===== src/rtl/direction_queue_ctrl.sv =====
// Turns raw one-hot button presses into a paced turn queue, applying at most one turn per game tick.
// Define DIR_REVERSE_BLOCK_EN to discard presses opposite to the reference direction.
module direction_queue_ctrl #(
  parameter int         QUEUE_DEPTH = 2,
  parameter logic [3:0] INIT_DIR    = 4'b0010
) (
  input  logic                         clk,
  input  logic                         rst_n,
  input  logic [3:0]                   btn_dir,
  input  logic                         game_tick,
  input  logic                         game_active,
  output logic [3:0]                   cur_dir,
  output logic                         dir_changed,
  output logic [$clog2(QUEUE_DEPTH):0] queue_count,
  output logic                         queue_full,
  output logic                         press_dropped
);

  localparam int PW = $clog2(QUEUE_DEPTH);
  localparam int CW = PW + 1;

  typedef enum logic {IDLE, RUN} state_t;

  state_t        state, state_nxt;
  logic          flush, load_init;
  logic [3:0]    btn_prev;
  logic [3:0]    q_mem [QUEUE_DEPTH];
  logic [PW-1:0] rd_ptr, wr_ptr;
  logic [CW-1:0] count;
  logic [3:0]    ref_dir;
  logic          press, accept, full, empty, push, pop, drop, run_ok;

  function automatic logic is_onehot(input logic [3:0] d);
    return (d != 4'b0000) && ((d & (d - 4'b0001)) == 4'b0000);
  endfunction

`ifdef DIR_REVERSE_BLOCK_EN
  // left<->right, up<->down
  function automatic logic [3:0] opposite(input logic [3:0] d);
    return {d[2], d[3], d[0], d[1]};
  endfunction
`endif

  always_ff @(posedge clk or negedge rst_n) begin
    if (!rst_n) state <= IDLE;
    else        state <= state_nxt;
  end

  always_comb begin
    state_nxt = state;
    flush     = 1'b0;
    load_init = 1'b0;
    case (state)
      IDLE: begin
        flush = 1'b1;
        if (game_active) begin
          state_nxt = RUN;
          load_init = 1'b1;
        end
      end
      RUN: begin
        if (!game_active) begin
          state_nxt = IDLE;
          flush     = 1'b1;
        end
      end
      default: state_nxt = IDLE;
    endcase
  end

  assign run_ok  = (state == RUN) && game_active;
  assign empty   = (count == '0);
  assign full    = (count == CW'(QUEUE_DEPTH));
  // New turns are checked against the last queued turn, not the one currently applied
  assign ref_dir = empty ? cur_dir : q_mem[wr_ptr - PW'(1)];
  assign press   = is_onehot(btn_dir) && (btn_dir != btn_prev);

  always_comb begin
    accept = run_ok && press && (btn_dir != ref_dir);
`ifdef DIR_REVERSE_BLOCK_EN
    if (btn_dir == opposite(ref_dir)) accept = 1'b0;
`endif
  end

  assign pop  = run_ok && game_tick && !empty;
  assign push = accept && (!full || pop);
  assign drop = accept && full && !pop;

  always_ff @(posedge clk or negedge rst_n) begin
    if (!rst_n) begin
      btn_prev      <= 4'b0000;
      cur_dir       <= INIT_DIR;
      rd_ptr        <= '0;
      wr_ptr        <= '0;
      count         <= '0;
      dir_changed   <= 1'b0;
      press_dropped <= 1'b0;
    end else begin
      btn_prev      <= btn_dir;
      dir_changed   <= pop;
      press_dropped <= drop;
      if (load_init) cur_dir <= INIT_DIR;
      else if (pop)  cur_dir <= q_mem[rd_ptr];
      if (flush) begin
        rd_ptr <= '0;
        wr_ptr <= '0;
        count  <= '0;
      end else begin
        if (pop)  rd_ptr <= rd_ptr + PW'(1);
        if (push) wr_ptr <= wr_ptr + PW'(1);
        case ({push, pop})
          2'b10:   count <= count + CW'(1);
          2'b01:   count <= count - CW'(1);
          default: count <= count;
        endcase
      end
    end
  end

  // Queue storage carries no reset; entries are only read while count covers them
  always_ff @(posedge clk) begin
    if (push) q_mem[wr_ptr] <= btn_dir;
  end

  assign queue_count = count;
  assign queue_full  = full;

endmodule


===== config.mk =====
export PLATFORM = ihp-sg13g2
export DESIGN_NAME = direction_queue_ctrl
export DESIGN_NICKNAME = d
export VERILOG_FILES = /design/src/rtl/direction_queue_ctrl.sv
export SDC_FILE = /design/constraint.sdc
export NUM_CORES = 1
export LEC_CHECK = 0
export BUFFER_PORTS_ARGS = -buffer_cell sg13g2_buf_2
export CORE_MARGIN = 20
export CORE_UTILIZATION = 30
export CTS_CLUSTER_SIZE = 4
export DETAILED_ROUTE_END_ITERATION = 12
export PLACE_DENSITY = 0.52
export SETUP_SLACK_MARGIN = 0.05
export SLEW_MARGIN = 20
export SYNTH_ARGS = -nofsm -noshare
export SYNTH_HDL_FRONTEND = slang
export SYNTH_SLANG_ARGS = --single-unit

===== constraint.sdc =====
create_clock -name clk -period 3.13 [get_ports clk]
set_input_delay 0.626 -clock clk [delete_from_list [all_inputs] [get_ports clk]]
set_output_delay 0.626 -clock clk [all_outputs]
set_load 0.005 [all_outputs]

==> results by stage, run 1 <==
Hold path:
- The min-delay analysis places its worst path in the category flip-flop to flip-flop.

Logic synthesis:
- The mean instance size in the synthesized netlist is roughly 19 µm².
- The gate count of the mapped netlist is around 120.
- For this run, the number of Yosys warnings is 1.
- Synthesis instantiated 27 different standard cells from the library.
- dfrbpq_1 takes more of the synthesized area than any other cell.
- Of the total synthesized cell area, the portion taken by AND, OR, NAND and NOR gates is 0.174.
- After synthesis the cells add up to approximately 2200 µm².
- The sequential area share after synthesis is 0.509.
- The post-synthesis compound-gate area fraction is 0.0638.
- For this run, the leading register cell type out of synthesis is dfrbpq_1.
- Ranked by total cell area, the synthesized netlist is headed by dfrbpq_1 51%, mux2_1 13%, a22oi_1 2.9%.
- The parity-gate share of the synthesized area counting xor and xnor cells is 0.0524.
- The commonest cells after synthesis are 23 x dfrbpq_1, 16 x mux2_1, 8 x inv_1.
- The combinational family with the most area after synthesis is simple AND/OR/NAND/NOR gates.
- Counting flops and latches in the post-synthesis netlist gives 23.
- The most frequent cell after synthesis is dfrbpq_1.
- The multiplexer fraction of the synthesized cell area is 0.149.
- The share of the synthesized area in the top cell type is 0.509.

Power:
- After layout, the design draws a total of between 0.0006 and 0.0007 W.
- The share of power burned in the clock network is 0.202.
- For this design the total switching power over the nets is around 0.00011 W.
- Summed over all cells, the static leakage comes to approximately 300 nW.
- The cell area power density is 258 nW/µm².
- The maximum vdd ir drop is 0.00139 V.
- Of the total power, the share spent switching nets is 0.170.
- The share of total power dissipated in combinational logic is 0.092.
- Of the total power, registers draw 0.706.
- Internal power comes to roughly 0.00052 W.

Placement:
- At the end of routability-driven placement, the weighted congestion stood at about 0.46.
- The total of buffers placed on input and output ports is 16.
- The HPWL after detailed placement is between 2000 and 3000 µm.

Drt:
- After the first detailed-routing iteration, the DRC count stood at 91.
- Summed over all layers, the routed wires come to between 3000 and 4000 µm.
- The via count normalized by instance count is 6.46.
- In the routed design, unresolved DRC markers number 0.
- Once detail routing completed, the nets flagged for antenna violations numbered 0.
- After detailed routing, the average wire length per cell comes to between 20 and 30 µm.
- The routed layout has ~900 vias.
- Before antenna repair, the detailed router went through 4 iterations.

CTS:
- TritonCTS built the clock tree.
- The buffer count from post-CTS setup fixing is 0.
- The clock slew seen by the registers of the worst setup and hold paths is about 50 ps.
- Clock tree synthesis found a total of 23 sinks.
- The number of hold buffers added after cts is 0.
- The clock passes through at most 2 buffers.
- The clock tree synthesis step divided the H-tree into 2 levels.
- Once the clock tree was built, the resizer swapped 0 gates to a different size.
- The number of buffers created by CTS is 5.
- For the worst-skew pair, the clock arrives at the later sink with an insertion delay of 200 ps.
- The cell chosen for the clock root is buf_4.

Critical path:
- In this run the worst path has a maximum fanout of 8.
- The critical path data required time is approximately 3200 ps.
- The worst endpoint data arrival time is 1790 ps.
- The launching element type of the critical path is a primary input.
- STA classifies the critical path endpoint as a flip-flop.
- The kind of critical path is primary input to flip-flop.

Cells and area:
- 0 antenna diodes ended up in the layout.
- The area of all sequential standard cells is 1130 µm².
- The area growth from synthesis to layout is 9.75%.
- The post-layout net count is ~150.
- The footprint of the multi-input gates is 973 µm².
- The filler cell count is approximately 470.
- In the final layout, the share of cells above drive strength 1 is 0.186.

GRT:
- The first-pass GRT wire length is about 6000 µm.
- The via count of the first global-routing pass is 921.
- The total track usage is 0.0352.
- Entering global routing, the biggest net connects 9 pins.
- The number of antenna violations at the first check in global routing is 0.
- For this run the aggregate overflow at the end of global routing stands at 0.

Die:
- The placement row count is 22.
- For this floorplan the total number of well-tap instances is 0.
- The core region area is around 7100 µm².
- The height of the die is ~130 µm.
- The die width is 126 µm.
- The die area is between 15000 and 20000 µm².
- The total I/O pin count is 17.
- The initial core utilization is 0.312.

Timing:
- Setup violations remaining at the end of the flow were counted as 0.
- The max-slew violation total from the final report came to 0.
- The actual slew at the worst max-slew pin is 253 ps.
- Measured against its own limit, the worst slew margin works out to 0.899.
- The worst-case clock skew is ~7.7 ps.
- The part of the cycle the worst path needs is 0.548.
- Setup repair after global routing left no endpoint under its margin.
- The number of hold-slack violations in the final timing report is 0.
- Static timing analysis puts the maximum clock frequency at about 0.58 GHz.
- Setup total negative slack on the finished layout was measured at 0 ps.
- The max-fanout violation count is 0.
- The minimum clock period after layout is 1720 ps.

Outcome:
- The flow ran to the end, and the final reports show no timing, DRC or antenna violations.

Flow run:
- Across the run, the number of max-cap violations was 0.
-- routing by layer --
metal | wire (µm) | GRT usage
Metal5 | 3 | 0
Metal4 | 31 | 0
Metal3 | 1750 | 0.0572
Metal2 | 1960 | 0.0871
-- critical path, cell delays in order --
cell	delay, ps
buf_2	110
nor3_1	150
and2_1	120
a22oi_1	80
nor2_1	230
and4_1	300
mux2_1	190
-- area by class of cell --
type / instances / area share
sequential: 23 / 0.463
multi-input combinational: 78 / 0.400
timing repair buffer: 17 / 0.0627
clock buffer: 5 / 0.0299
tie: 8 / 0.0239
inverter: 8 / 0.0179
clock inverter: 1 / 0.00224
-- kinds of logic after synthesis --
group,count (synthesis)
DFF,23
AOI/OAI and AO/OA,14
other,1
and+or+nand+nor,38
muxes,18
xor gates and xnor gates,8
buffers and inverters,13
-- final timing paths --
path | start | endpoint | slack (ps) | depth (start not counted)
max | btn_dir[2] | q_mem[1][2] | 1410 | 7
min | q_mem[1][1] | q_mem[1][1] | 340 | 1
max reg2reg | queue_count[0] | q_mem[1][2] | 1560 | 6
min reg2reg | q_mem[1][1] | q_mem[1][1] | 340 | 1
max in group asynchronous | rst_n | cur_dir[3] | 2150 | 2
min in group asynchronous | rst_n | queue_count[0] | 680 | 1
-- per-stage QoR --
stage	setup slack (ps)	std cells	hold slack, ps	utilization	cell area (µm²)
global route	1320	140	345	0.342	2430
global placement	1250	134	322	0.331	2350
detailed placement	1220	134	325	0.331	2350
floorplan	1470	122	291	-	2270
finish	1410	140	338	0.342	2430
CTS	1420	140	339	0.342	2430
-- power by group through the flow --
stage          clock network (W)  logic (W)  registers [W]
6_report                0.000127  0.0000579       0.000444
5_1_grt                 0.000141  0.0000642       0.000445
4_1_cts                 0.000129  0.0000585       0.000444
3_5_place_dp                   0  0.0000578       0.000449
3_3_place_gp                   0  0.0000577       0.000449
2_1_floorplan                  0  0.0000441       0.000443
-- sequential cells by signal (all words and copies together) (netlist names) --
name and count:
queue_count 2, wr_ptr 1, dir_changed 1, q_mem 8, btn_prev 4, rd_ptr 1, state 1, cur_dir 4
press_dropped 1
-- cells in the final DEF (no fill, tap or decap), types with 5 or more instances in the layout --
master	synthesis	layout
dfrbpq_1	23	23
inv_1	8	9
a22oi_1	6	6
mux2_1	16	16
nor2_1	6	6
buf_4	4	5
buf_2	0	16
nand3_1	5	5
tiehi	1	8
No activity file was read; power rests on OpenSTA's default activity.
==> run 2: changes to the inputs <==
--- a/config.mk
+++ b/config.mk
@@ -10,7 +10,7 @@
 export CORE_UTILIZATION = 30
 export CTS_CLUSTER_SIZE = 4
 export DETAILED_ROUTE_END_ITERATION = 12
-export PLACE_DENSITY = 0.52
+export PLACE_DENSITY = 0.54
 export SETUP_SLACK_MARGIN = 0.05
 export SLEW_MARGIN = 20
 export SYNTH_ARGS = -nofsm -noshare
==> constraint.sdc (replaced) <==
create_clock -name clk -period 1.37 [get_ports clk]
set_input_delay 0.274 -clock clk [delete_from_list [all_inputs] [get_ports clk]]
set_output_delay 0.274 -clock clk [all_outputs]
set_load 0.005 [all_outputs]
==> run 2 against run 1 <==
Net effect:
- non-clock buffer count up 18
- worst setup slack lost 1400 ps
- largest cell class unchanged
- first-iteration DRC count down 51%
- clock skew fell by 4.9 ps
- hold slack got worse by 150 ps
- die area is the same
- register-to-register slack lost 1500 ps
- flip-flop and latch count is the same
- utilization rose by 2.1 points
- clock-buffer cell count is the same
==> results by stage, run 2 (synthesis gave the netlist of run 1 again) <==
Timing:
- Headroom to the max-slew limit came out at 0.911.
- The max-fanout violation count is 0.
- The actual slew at the worst max-slew pin is 222 ps.
- Derived from the worst setup path, the maximum achievable clock frequency is roughly 0.76 GHz.
- Across all setup checks in the final design, the least slack found is just over 50 ps.
- The max-slew violation total from the final report is 0.
- Setup violations remaining at the end of the flow were counted as 0.
- Across the routed clock network, the largest skew measured is around 2.8 ps.
- For the final routed database, the setup TNS stands at 0 ps.
- Setup repair after global routing could not meet its margin everywhere.
- The number of hold-slack violations in the final timing report is 0.
- The minimum clock period after layout is between 1000 and 1500 ps.
- The part of the cycle the worst path needs is 0.963.

Critical path:
- The cell at the slowest stage of the critical path is nor3_2.
- Of all nets on the critical path, the largest fanout is 5.
- The longest individual stage delay on the worst path is between 200 and 250 ps.
- The critical path goes through or2_2 -> mux2_2 -> xor2_1 -> buf_1 -> nor4_2 -> nor3_2 -> mux2_1.
- The launching element type of the critical path is a flip-flop.
- The setup path with the least slack is of type flip-flop to flip-flop.
- The kind of capture point of the worst setup path is a flip-flop.
- Data on the critical path arrives at its endpoint at 1400 ps.
- The critical path data required time is 1450 ps.

Die:
- The die is 126 µm wide.
- The die covers 15900 µm².
- The die is around 130 µm tall.
- The total I/O pin count is 17.
- The number of tap instances is 0.
- The initial core utilization is 0.312.
- The placement row count is 22.
- The core region area is just over 7000 µm².

CTS:
- The clock latency on the worst-skew pair is around 190 ps.
- After clock tree synthesis, the clock-pin slew on the worst setup and hold paths is 40 ps.
- The tree is rooted in a buf_4.
- The number of hold buffers added after cts is 0.
- The number of clock sinks seen by CTS is 23.
- The number of buffers created by CTS is 5.
- TritonCTS built the clock tree.
- In this run the deepest clock path goes through 2 buffers.
- The H-tree was split into 2 levels.

Placement:
- At the end of routability-driven placement, the weighted congestion stood at around 0.47.
- Prior to clock tree synthesis, the placed netlist has a worst setup slack of -23.1 ps.
- The post-detailed-placement cell area is between 2000 and 2500 µm².
- The total of buffers placed on input and output ports is 16.
- The number of placed instances, taps included is 150.
- The wire-length estimate of the detail-placed layout is 3150 µm.

Drt:
- The routed design has 3990 µm of wire.
- The number of remaining DRC errors is 0.
- The total via count after detailed routing is 937.
- After detailed routing, the average wire length per cell comes to 25.2 µm.
- The detailed-routing iteration count for the pre-antenna-repair pass is 4.
- The post-route antenna net violation count is 0.
- The count of routing violations after the opening detailed-route iteration is between 40 and 50.
- The via count normalized by instance count is between 5 and 6.

GRT:
- The maximum number of pins on one net before global-route repair is 9.
- The first-pass GRT wire length is ~6300 µm.
- The via count of the first global-routing pass is a little under 1k.
- Global routing finished with a remaining overflow of 0.
- Across every metal layer, demand over resource in global routing totals 0.0368.
- The number of antenna violations at the first check in global routing came to 0.

Cells and area:
- The post-layout net count is about 170.
- In the final layout, the share of cells above drive strength 1 is 0.215.
- In the final layout, the registers with the most flip-flops are q_mem x8, btn_prev x4, cur_dir x4.
- The final cell count without fillers is around 160.
- The number of flip-flops under the largest register name is 8.
- The number of antenna diodes in the final layout is 0.
- At the end of the flow the core is filled with cells to 0.363.
- The finished cells cover 2580 µm².
- In the layout the commonest cells are 20 x dfrbpq_1, 18 x buf_2, 17 x buf_1.
- The register ranked first by flip-flop count is q_mem.
- The library cell used most frequently in the layout, excluding fill and tap cells, is dfrbpq_1.
- The filler cell count is 470.
- Relative to the synthesized area, the layout overhead comes to 16.5%.

Power:
- The analysis attributes to net switching a power of about 0.00024 W.
- Dividing total power by cell area gives a power density of approximately 560 nW/µm².
- The leakage dissipation is 291 nW.
- The share of power burned in the clock network is 0.196.
- The internal power summed over all cells is approximately 0.0012 W.
- Of the total power, combinational logic draws 0.101.
- Of the total power, the share spent switching nets is 0.169.
- Of the total power, registers draw 0.704.
- Across the VDD grid, the largest voltage drop is 0.00284 V.

Flow run:
- The max-cap violation count is 0.

Hold path:
- The min-delay analysis places its worst path in the category primary input to flip-flop.

Outcome:
- The run finished with clean final reports.
## run 2: cell count changes in the layout (fill, tap and decap cells not counted), sizes merged
cell	change
buf	+18
## run 2: metal layers
layer | wire, µm | vias up | GRT usage | part of all wire
Metal1 | - | 504 | - | -
Metal2 | 2150 | 412 | 0.0937 | 0.54
Metal3 | 1680 | 21 | 0.0550 | 0.42
Metal4 | 157 | 0 | 0.00389 | 0.039
Metal5 | 0 | - | 0 | 0
## run 2: path summary, 6_finish.rpt
kind	from	end	slack, ps	cells after the start
min reg2reg	q_mem[1][0]	q_mem[1][0]	340	1
max reg2reg	queue_count[1]	q_mem[0][0]	50	7
max in group asynchronous	rst_n	state	810	2
min in group asynchronous	rst_n	btn_prev[3]	350	1
max	queue_count[1]	q_mem[0][0]	50	7
min	game_active	state	190	1
## run 2: final cells by class
class,count,area (µm²),share of cell area
flip-flops and latches,23,1130,0.439
multi-input cells,78,983,0.381
repair buffers,35,287,0.111
clock buffers,5,72.6,0.0281
tie cells,8,58.1,0.0225
inverters,8,43.5,0.0169
clock inverters,1,5.44,0.00211
## run 2: stage by stage
step	hold WS (ps)	power (W)
after detailed placement	325	0.00117
final	188	0.00144
after floorplan	291	0.00111
after global routing	172	0.00150
after CTS	179	0.00146
after global placement	329	0.00117
## run 2: worst max-delay path, delay by kind of cell (launching register included)
kind | cells | cell delay, ps
flip-flops | 1 | 190
XOR/XNOR | 1 | 110
multiplexers | 2 | 370
buffers and inverters | 1 | 90
AND/OR/NAND/NOR | 3 | 450
## run 2: what timing repair did
action / 4_1_cts / 5_1_grt
setup buffers: 2 / 0
endpoints found under the setup margin: 11 / 11
pin swaps: 3 / 1
gates resized for setup: 4 / 1
cloned: 0 / 0
## run 2: power groups by stage
stage	clock network, W	registers, W	logic [W]
floorplan	0	0.00101	0.000101
CTS	0.000295	0.00102	0.000146
finish	0.000282	0.00102	0.000145
global placement	0	0.00103	0.000140
global route	0.000319	0.00102	0.000158
detailed placement	0	0.00103	0.000144
==> run 3: changes to the inputs <==
--- a/config.mk
+++ b/config.mk
@@ -5,7 +5,8 @@
 export SDC_FILE = /design/constraint.sdc
 export NUM_CORES = 1
 export LEC_CHECK = 0
-export BUFFER_PORTS_ARGS = -buffer_cell sg13g2_buf_2
+export BUFFER_PORTS_ARGS = -buffer_cell sg13g2_buf_1
+export CAP_MARGIN = 20
 export CORE_MARGIN = 20
 export CORE_UTILIZATION = 30
 export CTS_CLUSTER_SIZE = 4
==> run 3 against run 2 <==
Net effect:
- via count decreased by 2.1%
- register-to-register slack worse by 20 ps
- sequential power hardly changed
- final area shrank 0.49%
==> results by stage, run 3 (synthesis gave the netlist of run 1 again) <==
Cells and area:
- The number of flip-flops under the largest register name is 8.
- For this run, the number of standard cells in the final layout without fillers is ~160.
- The filler cell count is around 470.
- The most frequent standard cell in the layout excluding fill and tap cells is buf_1.
- The layout overhead on the synthesized area is 16.0%.
- At the end of the flow, the number of nets in the layout was between 150 and 200.
- The register ranked first by flip-flop count is q_mem.
- Of the cells placed in the final design, the portion with a size suffix greater than 1 is 0.113.
- The largest registers in the layout are q_mem x8, btn_prev x4, cur_dir x4.
- The top cell types in the final layout, fill and taps aside, are 33 x buf_1, 20 x dfrbpq_1, 16 x mux2_1.
- 0 antenna diodes ended up in the layout.

Drt:
- The count of routing violations after the opening detailed-route iteration is just under 50.
- The via count normalized by instance count is between 5 and 6.
- The mean routed wirelength per cell is around 26 µm.
- The wire length after detailed routing is 4070 µm.
- Before antenna repair, the detailed router went through 4 iterations.
- In the routed design, unresolved DRC markers number 0.
- The routed layout has 917 vias.
- The count of nets left with antenna violations once routing finished came out at 0.

GRT:
- For this run, the total global-route usage over all layers was measured as 0.0385.
- The remaining global-route overflow is 0.
- The via count of the first global-routing pass is 1051.
- The number of antenna violations at the first check in global routing is 0.
- Entering global routing, the biggest net connects 9 pins.
- The first global-routing pass estimated 6720 µm of wire.

Placement:
- Once placement completed, the tool counted placed cells totaling 150.
- The post-DP HPWL is 3170 µm.
- Port buffering added 16 buffers.
- The final weighted congestion in routability-driven placement is between 0.4 and 0.5.

Timing:
- The part of the cycle the worst path needs is 0.980.
- The number of hold-slack violations in the final timing report was 0.
- Setup repair after global routing could not meet its margin everywhere.
- The max-fanout violation count came to 0.
- The headroom to the max-slew limit is 0.904.
- Between clock sinks in the finished design, the worst skew comes to between 5 and 6 ps.
- The minimum clock period after layout is ~1300 ps.
- The hold slack is 197 ps.
- The total setup violations reported at the end of the flow is 0.
- For this run, the top clock speed supported by timing is ~0.75 GHz.
- For the pin with the worst max-slew slack, the measured transition is 241 ps.
- The max-slew violation total from the final report is 0.

Hold path:
- In this run the worst hold path is classified as primary input to flip-flop.
- The count of cells along the worst hold path is 1.

Critical path:
- STA classifies the critical path startpoint as a flip-flop.
- The kind of critical path is flip-flop to flip-flop.
- Data on the critical path is required at its endpoint by ~1500 ps.
- The maximum fanout along the worst path is 5.
- The kind of capture point of the worst setup path is a flip-flop.
- The worst register-to-register path has a depth of 7.
- The reg2reg setup slack is 30 ps.
- Data arrives at the worst endpoint at 1420 ps.

Die:
- The initial utilization of the core area, before any placement, comes to 0.312.
- The placement row count is 22.
- Measured along the x axis, the die boundary spans 126 µm.
- The region available for standard cell placement spans 7110 µm².
- The die covers about 16000 µm².
- For this design the top-level I/O count stands at 17.
- The design received a total of 0 well taps at floorplan.
- The height of the die is around 130 µm.

Outcome:
- The flow ran to the end, and the final reports show no timing, DRC or antenna violations.

CTS:
- Clock tree synthesis inserted a total of 5 buffers.
- The level count of the clock H-tree is 2.
- TritonCTS built the clock tree.
- The cell sitting at the root of the clock tree is a buf_4.
- Clock tree synthesis found a total of 23 sinks.
- The number of hold buffers added after cts is 0.
- The clock passes through at most 2 buffers.
- The clock slew seen by the registers of the worst setup and hold paths is roughly 50 ps.
- Clock latency on the worst-skew pair, taken at its later pin, is 190 ps.

Flow run:
- Across the run, the number of max-cap violations was 0.

Power:
- The maximum vdd ir drop is ~0.0032 V.
- The leakage dissipation is just under 300 nW.
- Total power for the finished layout comes to around 0.0015 W.
- The cell area power density is between 500 and 600 nW/µm².
==> run 3: critical path: stages (launching register included) <==
cell and delay (ps):
dfrbpq_2 190, or2_2 180, mux2_2 170, xor2_1 140
or4_1 150, buf_1 120, a21oi_1 70, or4_1 210
==> run 3: metrics by stage <==
stage	setup WS, ps	cell area (µm²)	TNS (ps)	utilization
3_3_place_gp	-44.0	2450	-177	0.344
2_1_floorplan	16.4	2280	0	-
4_1_cts	40.3	2550	0	0.358
5_1_grt	-34.9	2570	-252	0.362
6_report	28.1	2570	0	0.362
3_5_place_dp	-34.2	2450	-124	0.344
==> run 3: report_power, final <==
| part | switching, W | total, W | internal, W |
|---|---|---|---|
| clock network | 0.000151 | 0.000304 | 0.000153 |
| logic | 0.0000623 | 0.000140 | 0.0000778 |
| registers | 0.0000339 | 0.00102 | 0.000981 |
| total | 0.000247 | 0.00146 | 0.00121 |
==> run 3: timing repair <==
item | CTS | global route
gates resized for setup | 3 | 0
setup endpoints to repair | 11 | 11
pin swaps | 3 | 1
setup buffers | 0 | 1
==> run 3: final cells by class <==
class	count	area, µm²	share of cell area
Inverter	8	43.5	0.0169
Timing Repair Buffer	34	267	0.104
Clock inverter	1	5.44	0.00212
Clock buffer	7	87.1	0.0339
Tie cell	8	58.1	0.0226
Multi-Input combinational cell	78	976	0.380
Sequential cell	23	1130	0.441
==> run 3: metal layers <==
metal	global-route usage	routed length, µm	up-vias
Metal5	0	0	-
Metal4	0.00269	86	0
Metal3	0.0613	1760	12
Metal2	0.0943	2220	404
Metal1	-	-	501
==> run 3: worst paths after layout <==
path                           startpoint        endpoint
min in group asynchronous           rst_n     btn_prev[0]
max reg2reg                queue_count[0]  queue_count[1]
max in group asynchronous           rst_n           state
min                           game_active           state
min reg2reg                   q_mem[1][0]     q_mem[1][0]
max                        queue_count[0]  queue_count[1]
